## config.mk

```make
export PLATFORM = ihp-sg13g2
export DESIGN_NAME = mem_access_unit
export DESIGN_NICKNAME = d
export VERILOG_FILES = /design/src/rtl/cpu_mem_pkg.sv /design/src/rtl/mem_lane_formatter.sv /design/src/rtl/mem_access_unit.sv
export SDC_FILE = /design/constraint.sdc
export NUM_CORES = 1
export LEC_CHECK = 0
export BUFFER_PORTS_ARGS = -buffer_cell sg13g2_buf_4
export CAP_MARGIN = 5
export CORE_MARGIN = 25
export CORE_UTILIZATION = 46
export DETAILED_ROUTE_END_ITERATION = 8
export PLACE_DENSITY_LB_ADDON = 0.25
export SYNTH_ARGS = -nofsm -noshare
export SYNTH_HDL_FRONTEND = slang
export SYNTH_SLANG_ARGS = --single-unit
```

## constraint.sdc

```tcl
create_clock -name clock -period 4.76 [get_ports clock]
set_input_delay 0.952 -clock clock [delete_from_list [all_inputs] [get_ports clock]]
set_output_delay 0.952 -clock clock [all_outputs]
set_load 0.005 [all_outputs]
```

## src/rtl/cpu_mem_pkg.sv

```systemverilog
// cpu_mem_pkg: width codes, MEM-stage FSM encoding and bus timeout default
package cpu_mem_pkg;
  localparam logic [1:0] WIDTH_BYTE = 2'b00;
  localparam logic [1:0] WIDTH_HALF = 2'b01;
  localparam logic [1:0] WIDTH_WORD = 2'b10;
  localparam int DEFAULT_TIMEOUT = 255;
  typedef enum logic [1:0] {S_IDLE, S_BUSY, S_DONE} state_t;
endpackage

```

## src/rtl/mem_lane_formatter.sv

```systemverilog
// mem_lane_formatter: byte enables, store-data replication and load lane alignment/extension
module mem_lane_formatter
  import cpu_mem_pkg::*;
(
  input  logic [1:0]  addr_lo,
  input  logic [1:0]  width,
  input  logic        sign,
  input  logic [31:0] wdata,
  input  logic [31:0] rdata,
  output logic [3:0]  be,
  output logic [31:0] wdata_rep,
  output logic [31:0] rdata_ext
);
  logic [31:0] shifted;
  logic is_byte, is_half;
  assign shifted = rdata >> {addr_lo, 3'b000};
  assign is_byte = width == WIDTH_BYTE;
  assign is_half = width == WIDTH_HALF;
  always_comb begin
    be = is_byte ? 4'b0001 << addr_lo : is_half ? (addr_lo[1] ? 4'b1100 : 4'b0011) : 4'b1111;
    wdata_rep = is_byte ? {4{wdata[7:0]}} : is_half ? {2{wdata[15:0]}} : wdata;
    rdata_ext = is_byte ? {{24{sign & shifted[7]}}, shifted[7:0]} :
                is_half ? {{16{sign & shifted[15]}}, shifted[15:0]} : rdata;
  end
endmodule

```

## src/rtl/mem_access_unit.sv

```systemverilog
// mem_access_unit: MEM-stage single-outstanding data/IO bus access with stall and misalignment report.
// Define MEM_TIMEOUT_EN to abort a bus access after TIMEOUT_CYCLES un-acked BUSY cycles.
module mem_access_unit
  import cpu_mem_pkg::*;
#(
  parameter int TIMEOUT_CYCLES = DEFAULT_TIMEOUT
) (
  input  logic        clock,
  input  logic        reset,
  input  logic        acc_valid,
  input  logic [31:0] addr,
  input  logic [31:0] wdata,
  input  logic        mem_read,
  input  logic        mem_write,
  input  logic        io_read,
  input  logic        io_write,
  input  logic [1:0]  data_width,
  input  logic        mem_sign,
  output logic        bus_req,
  output logic        bus_we,
  output logic        bus_io,
  output logic [31:0] bus_addr,
  output logic [3:0]  bus_be,
  output logic [31:0] bus_wdata,
  input  logic        bus_ack,
  input  logic [31:0] bus_rdata,
  output logic        stall,
  output logic [31:0] load_data,
  output logic        load_valid,
  output logic        addr_exc,
  output logic        exc_is_store,
  output logic        bus_err
);
  state_t state, next_state;
  logic req, mis, go, timeout, finish, is_write;
  logic [1:0] lat_lo, lat_width, f_lo;
  logic lat_sign;
  logic [3:0] f_be;
  logic [31:0] f_wdata, f_rdata;
  assign is_write = mem_write | io_write;
  assign req = acc_valid & (mem_read | mem_write | io_read | io_write);
  assign mis = (data_width == WIDTH_HALF && addr[0]) || (data_width[1] && addr[1:0] != 2'b00);
  assign go = state == S_IDLE && req && !mis;
  assign finish = state == S_BUSY && (bus_ack || timeout);
  assign stall = go || state == S_BUSY;
  // The formatter sees live fields while idle and the latched access once on the bus.
  assign f_lo = state == S_IDLE ? addr[1:0] : lat_lo;
  mem_lane_formatter u_fmt (
    .addr_lo(f_lo), .width(state == S_IDLE ? data_width : lat_width), .sign(lat_sign),
    .wdata(wdata), .rdata(bus_rdata), .be(f_be), .wdata_rep(f_wdata), .rdata_ext(f_rdata)
  );
`ifdef MEM_TIMEOUT_EN
  logic [7:0] cnt;
  assign timeout = state == S_BUSY && !bus_ack && cnt == 8'(TIMEOUT_CYCLES - 1);
  always_ff @(posedge clock or posedge reset)
    if (reset) begin
      cnt <= '0;
      bus_err <= 1'b0;
    end else begin
      cnt <= go ? 8'd0 : (state == S_BUSY && !bus_ack) ? cnt + 8'd1 : cnt;
      bus_err <= timeout;
    end
`else
  assign timeout = 1'b0;
  assign bus_err = 1'b0;
`endif
  always_ff @(posedge clock or posedge reset)
    if (reset) state <= S_IDLE;
    else state <= next_state;
  always_comb begin
    next_state = state;
    next_state = state == S_IDLE ? (go ? S_BUSY : S_IDLE) :
                 state == S_BUSY ? (finish ? S_DONE : S_BUSY) : S_IDLE;
  end
  always_ff @(posedge clock or posedge reset)
    if (reset) begin
      bus_req <= 1'b0;
      bus_we <= 1'b0;
      bus_io <= 1'b0;
      bus_addr <= '0;
      bus_be <= '0;
      bus_wdata <= '0;
      load_data <= '0;
      load_valid <= 1'b0;
      addr_exc <= 1'b0;
      exc_is_store <= 1'b0;
      lat_lo <= '0;
      lat_width <= '0;
      lat_sign <= 1'b0;
    end else begin
      addr_exc <= state == S_IDLE && req && mis;
      exc_is_store <= state == S_IDLE && req && mis && is_write;
      load_valid <= state == S_BUSY && bus_ack && !bus_we;
      if (go) begin
        bus_req <= 1'b1;
        bus_we <= is_write;
        bus_io <= io_read | io_write;
        bus_addr <= {addr[31:2], 2'b00};
        bus_be <= f_be;
        bus_wdata <= f_wdata;
        lat_lo <= addr[1:0];
        lat_width <= data_width;
        lat_sign <= mem_sign;
      end else if (finish) bus_req <= 1'b0;
      if (state == S_BUSY && bus_ack && !bus_we) load_data <= f_rdata;
      else if (timeout) load_data <= '0;
    end
endmodule

```

==> impl_metrics.env, run 1 <==
export IMPL_yosys_area_top_type="dfrbpq_1"
export IMPL_r2r_cells=8
export IMPL_hp_class="reg2reg"
export IMPL_cts_inserted_buffers=17
export IMPL_clock_skew_ns=0.00949
export IMPL_ys_seq_area_frac=0.567
export IMPL_antenna_found_initial=0
export IMPL_syn_cell_area_um2=9600
export IMPL_status="complete, but fails checks"
export IMPL_fin_crit_sh=0.542
export IMPL_utilization=0.667
export IMPL_drive_above_1_share=0.328
export IMPL_die_area_um2=37800
export IMPL_vias_per_cell=6.26
export IMPL_die_w_um=194
export IMPL_drt_iter0_markers=332
export IMPL_clock_sinks=111
export IMPL_cts_tree="done"
export IMPL_max_freq_mhz=387
export IMPL_pwr_density_cell_nw_per_um2=269
export IMPL_rsz0062_at_grt="no"
export IMPL_postLayoutCellArea_um2=13400
export IMPL_critical_path_endpoint="stall"
export IMPL_clockRootBuffer="buf_8"
export IMPL_grt_most_used_layer="Metal2"
export IMPL_cts_setup_buffers=0
export IMPL_wl_mm=25.6
export IMPL_hold_viol=0
export IMPL_num_antenna_cells=0
export IMPL_drc=0
export IMPL_violations="fanout limit"
export IMPL_reg2reg_from="state[1]"
export IMPL_ant_nets=0
export IMPL_worstMarginPinSlew_ns=0.701
export IMPL_synth_seq_cells=111
export IMPL_required_ns=3.81
export IMPL_timing_critical_path_from="io_write"
export IMPL_synth_warning_count=1
export IMPL_metal4_usage=0.00115
export IMPL_power_leakage_nw=544
export IMPL_crit_type="in2out"
export IMPL_crit_path_end_kind="output port"
export IMPL_avgSynthCellArea_um2=20.6
export IMPL_tapCellCount=0
export IMPL_setup_viol=0
export IMPL_cts_htree_levels=4
export IMPL_drv_cap=0
export IMPL_fin_nets=822
export IMPL_dpl_cell_area_um2=12700
export IMPL_synth_area_top_cells="dfrbpq_1 57%, mux2_1 16%, a22oi_1 5.3%"
export IMPL_pin_count=215
export IMPL_fp_dieH_um=194
export IMPL_grt_max_degree=17
export IMPL_clk_path_buf_depth=2
export IMPL_place_congestion=0.565
export IMPL_track_usage=0.0897
export IMPL_grt_pass1_vias=4791
export IMPL_post_cts_resized=0
export IMPL_rrSetupSlack_ns=2.91
export IMPL_metal2_usage=0.230
export IMPL_drv_fanout=1
export IMPL_core_area_um2=20100
export IMPL_overflow=0
export IMPL_final_max_slew_viol_count=0
export IMPL_vias=4472
export IMPL_layout_common_cells="211 x buf_4, 111 x dfrbpq_1, 86 x mux2_1, 54 x o21ai_1, 54 x buf_1"
export IMPL_post_drt_wl_per_cell_um=35.9
export IMPL_use_metal3=0.138
export IMPL_layout_commonest_cell="buf_4"
export IMPL_yosysTopAreaCellShare=0.567
export IMPL_ys_types=31
export IMPL_dp_hpwl_mm=21.7
export IMPL_clk_latency_ns=0.30
export IMPL_syn_inst=467
export IMPL_relSlewSlack=0.720
export IMPL_rows=37
export IMPL_worstPathArrival_ns=1.63
export IMPL_period_minus_slack_ns=2.58
export IMPL_setup_tns_ns=0
export IMPL_holdBufCountCts=0
export IMPL_n_fill_cell=923
export IMPL_cp_max_fo=6
export IMPL_portBuffers=211
export IMPL_vdd_drop_max_mv=5.43
export IMPL_power_total_mw=3.62
export IMPL_clk_pin_slew_ns=0.03
export IMPL_syn_to_final_growth_pct=40.0
export IMPL_rr_endpoint="bus_addr[14]"
export IMPL_first_pass_iters=4
export IMPL_grt_pass1_wl_mm=38.0
export IMPL_initial_core_util=0.477
export IMPL_startpoint_type="primary input"
[critical path, stage by stage]
cell	delay, ns
buf_4	0.07
or4_1	0.08
nand3_1	0.11
nand2b_1	0.24
nand2_1	0.08
buf_4	0.10
[cell families after synthesis]
| group | Yosys count | share of synthesized area |
|---|---|---|
| flip-flops | 111 | 0.567 |
| multiplexers | 89 | 0.173 |
| other | 1 | 0.000756 |
| buffers and inverters | 60 | 0.0526 |
| AND/OR/NAND/NOR | 72 | 0.0649 |
| AO/OA/AOI/OAI | 134 | 0.143 |
[layout make-up]
type,instances,area [µm²],share of cell area
flip-flops and latches,111,5440,0.405
clock inverters,1,5.44,0.000405
clock buffers,17,749,0.0558
repair buffers,265,3450,0.257
multi-input cells,295,3650,0.271
tie cells,3,21.8,0.00162
inverters,22,122,0.00905
[routing by layer]
metal	up-vias	routed length [µm]
Metal5	-	1
Metal4	2	690
Metal3	101	11100
Metal2	2101	13900
Metal1	2268	-
[state kept, by name (all words and copies together), names as in the netlist]
register / cells
lat_width: 2
addr_exc: 1
bus_we: 1
bus_be: 4
load_valid: 1
load_data: 32
bus_addr: 30
bus_req: 1
lat_sign: 1
bus_wdata: 32
exc_is_store: 1
bus_io: 1
lat_lo: 2
state: 2
[power by group]
group          switching, mW  internal, mW
logic                  0.383         0.594
clock network          0.260         0.504
registers              0.140          1.74
[synthesized netlist by cell type (all sizes together)]
library cell and n:
or2 3, nand2b 6, nor2b 7, a22oi 47, mux4 2, nand4 1, dfrbpq 111, and2 8
nand2 21, nand3 8, nand3b 1, inv 22, o21ai 54, a21o 16, and3 1, buf 38
a21oi 15, nor3 1, or4 1, nor2 13, tielo 1, mux2 87, a221oi 2, nor4 1
[stage by stage]
step / worst slack, ns / std cells / hold WS [ns]
after floorplan: 1.69 / 469 / 0.282
after global placement: 2.19 / 696 / 0.294
after detailed placement: 2.10 / 696 / 0.299
after CTS: 2.18 / 714 / 0.308
after global routing: 2.08 / 714 / 0.315
final: 2.18 / 714 / 0.305
[how the worst min path moves through the flow]
stage	slack, ns	to	from	depth (start not counted)
2_1_floorplan	0.28	load_data[15]	load_data[15]	2
3_3_place_gp	0.29	load_data[7]	load_data[7]	2
3_5_place_dp	0.30	load_data[15]	load_data[15]	2
4_1_cts	0.31	bus_be[2]	bus_be[2]	2
5_1_grt	0.32	bus_io	bus_io	2
6_report	0.31	bus_io	bus_io	2
No activity file was read; power rests on OpenSTA's default activity.
==> inputs of run 2 (changes only) <==
--- a/config.mk
+++ b/config.mk
@@ -5,6 +5,7 @@
 export SDC_FILE = /design/constraint.sdc
 export NUM_CORES = 1
 export LEC_CHECK = 0
+export ABC_AREA = 1
 export BUFFER_PORTS_ARGS = -buffer_cell sg13g2_buf_4
 export CAP_MARGIN = 5
 export CORE_MARGIN = 25
==> constraint.sdc (replaced) <==
create_clock -name clock -period 2.1 [get_ports clock]
set_input_delay 0.42 -clock clock [delete_from_list [all_inputs] [get_ports clock]]
set_output_delay 0.42 -clock clock [all_outputs]
set_load 0.005 [all_outputs]
==> impl_metrics.env, run 2 <==
export IMPL_hp_class="in2reg"
export IMPL_grt_most_used_layer="Metal2"
export IMPL_drv_fanout=1
export IMPL_fp_dieH_um=195
export IMPL_power_leakage_nw=521
export IMPL_place_inst=805
export IMPL_vias_per_cell=5.79
export IMPL_cp_max_fo=8
export IMPL_drt_iter0_markers=255
export IMPL_intPower_mw=6.42
export IMPL_rows=37
export IMPL_first_pass_iters=4
export IMPL_worstMarginPinSlew_ns=0.363
export IMPL_clk_pin_slew_ns=0.03
export IMPL_portBuffers=211
export IMPL_place_congestion=0.569
export IMPL_swShare=0.220
export IMPL_drv_cap=0
export IMPL_tapCellCount=0
export IMPL_ys_seq_area_frac=0.565
export IMPL_grt_pass1_wl_mm=37.9
export IMPL_ys_types=24
export IMPL_die_area_um2=37900
export IMPL_post_cts_resized=0
export IMPL_fin_crit_sh=0.890
export IMPL_num_antenna_cells=0
export IMPL_pwr_share_clk=0.209
export IMPL_clock_sinks=111
export IMPL_crit_path_end_kind="output port"
export IMPL_cts_inserted_buffers=17
export IMPL_holdBufCountCts=0
export IMPL_synth_xor_area_share=0
export IMPL_synth_comb_area_leader="simple AND/OR/NAND/NOR gates"
export IMPL_syn_inst=557
export IMPL_synth_seq_cells=111
export IMPL_dp_hpwl_mm=21.9
export IMPL_synth_warning_count=1
export IMPL_syn_cell_area_um2=9630
export IMPL_yosysTopAreaCellShare=0.565
export IMPL_synth_area_top_cells="dfrbpq_1 56%, mux2_1 7.4%, a21oi_1 6.7%"
export IMPL_die_w_um=195
export IMPL_post_drt_wl_per_cell_um=30.9
export IMPL_ant_nets=0
export IMPL_initial_core_util=0.478
export IMPL_vias=4764
export IMPL_antenna_found_initial=0
export IMPL_drc=0
export IMPL_rr_endpoint="bus_addr[14]"
export IMPL_final_max_slew_viol_count=0
export IMPL_pwr_density_cell_nw_per_um2=602
export IMPL_wl_mm=25.5
export IMPL_avgSynthCellArea_um2=17.3
export IMPL_use_metal3=0.135
export IMPL_status="complete, but fails checks"
export IMPL_track_usage=0.0893
export IMPL_reg2reg_from="state[0]"
export IMPL_max_freq_mhz=535
export IMPL_p_sw_mw=1.81
export IMPL_synth_most_common_cell="dfrbpq_1"
export IMPL_min_to="state[0]"
export IMPL_setup_viol=0
export IMPL_metal4_usage=0.00332
export IMPL_syn_to_final_growth_pct=42.2
export IMPL_p_seq_frac=0.515
export IMPL_cts_tree="done"
export IMPL_vdd_drop_max_mv=11.8
export IMPL_pwr_share_comb=0.276
export IMPL_required_ns=1.68
export IMPL_clockRootBuffer="buf_8"
export IMPL_synth_compound_area_share=0.120
export IMPL_min_from="bus_ack"
export IMPL_synthTopCellsByCount="111 x dfrbpq_1, 86 x nand2_1, 71 x a21oi_1"
export IMPL_drive_above_1_share=0.324
export IMPL_reg_largest_list="bus_wdata x32, load_data x32, bus_addr x30"
export IMPL_period_minus_slack_ns=1.87
export IMPL_synth_main_ff_cell="dfrbpq_1"
export IMPL_relSlewSlack=0.855
export IMPL_r2r_cells=7
export IMPL_final_cells=823
export IMPL_clock_skew_ns=0.00312
export IMPL_startpoint_type="flop"
export IMPL_yosys_area_top_type="dfrbpq_1"
export IMPL_hold_viol=0
export IMPL_synthSimpleGateAreaFrac=0.188
export IMPL_core_area_um2=20100
export IMPL_metal2_usage=0.230
export IMPL_hold_path_depth=2
export IMPL_crit_type="reg2out"
export IMPL_fin_nets=931
export IMPL_muxShareOfSynthArea=0.0735
export IMPL_clk_path_buf_depth=2
export IMPL_timing_hold_ws_ns=0.288
export IMPL_cts_htree_levels=4
export IMPL_setup_tns_ns=0
export IMPL_worstPathArrival_ns=1.45
export IMPL_layout_common_cells="211 x buf_4, 111 x dfrbpq_1, 86 x nand2_1, 71 x a21oi_1, 62 x buf_1"
export IMPL_rsz0062_at_grt="no"
export IMPL_pin_count=215
export IMPL_layout_commonest_cell="buf_4"
export IMPL_grt_pass1_vias=5091
export IMPL_clk_latency_ns=0.30
export IMPL_rrSetupSlack_ns=0.46
export IMPL_violations="fanout limit"
export IMPL_cts_setup_buffers=0
export IMPL_overflow=0
export IMPL_grt_max_degree=17
==> run 2: cell types whose count changed after synthesis, moves of 11 or more <==
cell | previous run | this run
nand2_1 | 19 | 86
nor2b_2 | 0 | 20
a21o_1 | 16 | 5
nor2b_1 | 7 | 20
nor2_1 | 11 | 39
inv_1 | 21 | 38
mux2_1 | 86 | 39
a22oi_1 | 47 | 20
o21ai_1 | 54 | 16
a21oi_1 | 15 | 71
nand2b_1 | 6 | 21
==> run 2: cell families after synthesis <==
| kind of cell | count (synthesis) |
|---|---|
| AOI/OAI and AO/OA | 118 |
| buffers and inverters | 73 |
| DFF | 111 |
| muxes | 39 |
| other | 1 |
| and+or+nand+nor | 215 |
==> run 2: power by group through the flow <==
stage	combinational, mW	sequential, mW	clock, mW
after CTS	2.31	4.25	1.74
after global routing	2.48	4.31	1.81
final	2.27	4.24	1.72
after detailed placement	2.30	4.27	0
after floorplan	0.905	4.19	0
after global placement	2.25	4.24	0
==> run 2: per-layer routing <==
layer | routed length (µm) | share of wire
Metal5 | 2 | 0.000079
Metal2 | 13700 | 0.54
Metal3 | 10900 | 0.43
Metal4 | 845 | 0.033
==> run 2: stage by stage <==
step	util	power, mW	setup WS, ns	cell area [µm²]
3_3_place_gp	0.642	6.50	0.368	12900
3_5_place_dp	0.642	6.57	0.298	12900
6_report	0.679	8.23	0.230	13700
5_1_grt	0.679	8.61	0.0664	13700
4_1_cts	0.679	8.30	0.212	13700
2_1_floorplan	-	5.09	0.500	9640
==> run 2: final cells by class <==
type                    instances  area, µm²
multi-input cells             372       3680
inverters                      39        216
tie cells                       3       21.8
clock inverters                 1       5.44
repair buffers                280       3580
flip-flops and latches        111       5440
clock buffers                  17        749
fillers                       973       6460
==> run 2: critical path: stages (launching register included) <==
cell      delay (ns)
dfrbpq_1        0.21
nor2_2          0.15
nand3_1         0.17
nor2_1          0.21
inv_1           0.21
nand2_1         0.09
buf_4           0.11
==> run 2: how the worst max path moves through the flow <==
stage | startpoint | to | cells past startpoint
floorplan | reset | addr_exc | 1
global placement | io_write | bus_addr[3] | 9
detailed placement | io_write | bus_addr[14] | 9
CTS | state[0] | stall | 6
global route | state[0] | stall | 6
finish | state[0] | stall | 6
==> inputs of run 3 (changes only) <==
--- a/config.mk
+++ b/config.mk
@@ -8,8 +8,10 @@
 export ABC_AREA = 1
 export BUFFER_PORTS_ARGS = -buffer_cell sg13g2_buf_4
 export CAP_MARGIN = 5
+export CELL_PAD_IN_SITES_DETAIL_PLACEMENT = 2
+export CELL_PAD_IN_SITES_GLOBAL_PLACEMENT = 2
 export CORE_MARGIN = 25
-export CORE_UTILIZATION = 46
+export CORE_UTILIZATION = 29
 export DETAILED_ROUTE_END_ITERATION = 8
 export PLACE_DENSITY_LB_ADDON = 0.25
 export SYNTH_ARGS = -nofsm -noshare
==> impl_metrics.env, run 3 (same netlist as run 2, synthesis figures left out) <==
export IMPL_post_drt_wl_per_cell_um=37.5
export IMPL_startpoint_type="flop"
export IMPL_grt_pass1_wl_mm=44.7
export IMPL_clockRootBuffer="buf_8"
export IMPL_place_congestion=0.576
export IMPL_crit_slowest_cell="a21oi_1"
export IMPL_drive_above_1_share=0.326
export IMPL_vias_per_cell=5.84
export IMPL_clk_latency_ns=0.30
export IMPL_relSlewSlack=0.825
export IMPL_portBuffers=211
export IMPL_drv_fanout=1
export IMPL_crit_buf_inv=1
export IMPL_core_area_um2=32200
export IMPL_dp_slack_ns=0.274
export IMPL_multi_input_area_um2=3680
export IMPL_worstPathArrival_ns=1.97
export IMPL_grt_pass1_vias=5495
export IMPL_cts_htree_levels=4
export IMPL_utilization=0.423
export IMPL_clk_pin_slew_ns=0.03
export IMPL_hold_path_depth=2
export IMPL_reg_largest_list="bus_wdata x32, load_data x32, bus_addr x30"
export IMPL_clock_skew_ns=0.00340
export IMPL_syn_to_final_growth_pct=41.8
export IMPL_setup_tns_ns=0
export IMPL_vias=4780
export IMPL_fin_crit_sh=0.855
export IMPL_dpl_cell_area_um2=12900
export IMPL_grt_max_degree=17
export IMPL_cts_inserted_buffers=17
export IMPL_tapCellCount=0
export IMPL_max_freq_mhz=557
export IMPL_worstMarginPinSlew_ns=0.438
export IMPL_drv_cap=0
export IMPL_drc=0
export IMPL_violations="fanout limit"
export IMPL_hold_viol=0
export IMPL_cp_cell_sequence="nor2_2 > nor2b_1 > a21oi_1 > nand2_1 > nor2_1 > nand2_2 > nand2_2 > buf_1 > nor2b_1 > nor2b_1"
export IMPL_cts_setup_buffers=0
export IMPL_cp_max_fo=8
export IMPL_cp_num_cells=10
export IMPL_cts_tree="done"
export IMPL_layout_setup_ws_ns=0.305
export IMPL_vdd_drop_max_mv=7.32
export IMPL_wl_mm=30.6
export IMPL_status="complete, but fails checks"
export IMPL_layout_commonest_cell="buf_4"
export IMPL_antenna_found_initial=0
export IMPL_hp_class="in2reg"
export IMPL_period_minus_slack_ns=1.80
export IMPL_initial_core_util=0.299
export IMPL_die_w_um=232
export IMPL_fin_nets=926
export IMPL_clk_path_buf_depth=2
export IMPL_clock_sinks=111
export IMPL_cpPeakStageDelay_ns=0.28
export IMPL_pin_count=215
export IMPL_setup_viol=0
export IMPL_fp_dieH_um=232
export IMPL_rsz0062_at_grt="no"
export IMPL_drt_iter0_markers=258
export IMPL_n_fill_cell=2111
export IMPL_holdBufCountCts=0
export IMPL_r2r_cells=10
export IMPL_power_leakage_nw=1250
export IMPL_cp_top_family="simple AND/OR/NAND/NOR gates"
export IMPL_die_area_um2=53900
export IMPL_crit_type="reg2reg"
export IMPL_dp_hpwl_mm=26.1
export IMPL_postLayoutCellArea_um2=13600
export IMPL_rows=47
export IMPL_num_antenna_cells=0
export IMPL_regArea_um2=5440
export IMPL_final_max_slew_viol_count=0
export IMPL_required_ns=2.28
export IMPL_first_pass_iters=4
export IMPL_post_cts_resized=0
export IMPL_overflow=0
export IMPL_track_usage=0.0756
export IMPL_pwr_density_cell_nw_per_um2=610
export IMPL_crit_path_end_kind="flop"
export IMPL_layout_common_cells="211 x buf_4, 111 x dfrbpq_1, 86 x nand2_1, 71 x a21oi_1, 57 x buf_1"
export IMPL_ant_nets=0
export IMPL_path_common_cell="nor2b_1"
==> run 3: changes by cell type in the layout (fill, tap and decap cells not counted) <==
cell   change
buf_1      -5
==> run 3: final timing paths <==
kind                               start       endpoint  slack (ns)
min in group asynchronous          reset  load_data[16]        0.42
setup / recovery                state[1]  load_data[26]        0.30
hold / removal                   bus_ack       state[0]        0.28
hold reg to reg            bus_wdata[26]  bus_wdata[26]        0.29
setup reg to reg                state[1]  load_data[26]        0.30
max in group asynchronous          reset    bus_addr[4]        1.10
==> run 3: cell type report <==
type                    instances  area share
clock buffers                  17      0.0549
clock inverters                 1    0.000399
inverters                      39      0.0158
multi-input cells             372       0.269
flip-flops and latches        111       0.398
tie cells                       3     0.00160
repair buffers                275       0.259
==> run 3: power by group <==
group          internal [mW]  switching, mW
Clock                   1.14          0.609
Combinational           1.34          0.981
Sequential              3.93          0.318
==> run 3: metal layers <==
metal / up-vias / routed length, µm / track usage / part of all wire
Metal1: 2453 / - / - / -
Metal2: 2298 / 16100 / 0.182 / 0.53
Metal3: 29 / 14300 / 0.126 / 0.47
Metal4: 0 / 184 / 0 / 0.0060
Metal5: - / 0 / 0 / 0
==> run 3: per-stage QoR <==
stage | hold WS [ns] | total power, mW | std cells
5_1_grt | 0.259 | 8.75 | 818
3_5_place_dp | 0.284 | 6.66 | 800
6_report | 0.280 | 8.32 | 818
2_1_floorplan | 0.276 | 5.09 | 559
4_1_cts | 0.260 | 8.44 | 818
3_3_place_gp | 0.281 | 6.58 | 800
==> run 3: worst register-to-register path, stage delays in order (launching register included) <==
cell and delay (ns):
dfrbpq_1 0.20, nor2_2 0.17, nor2b_1 0.07, a21oi_1 0.28
nand2_1 0.26, nor2_1 0.18, nand2_2 0.09, nand2_2 0.08
buf_1 0.22, nor2b_1 0.08, nor2b_1 0.06
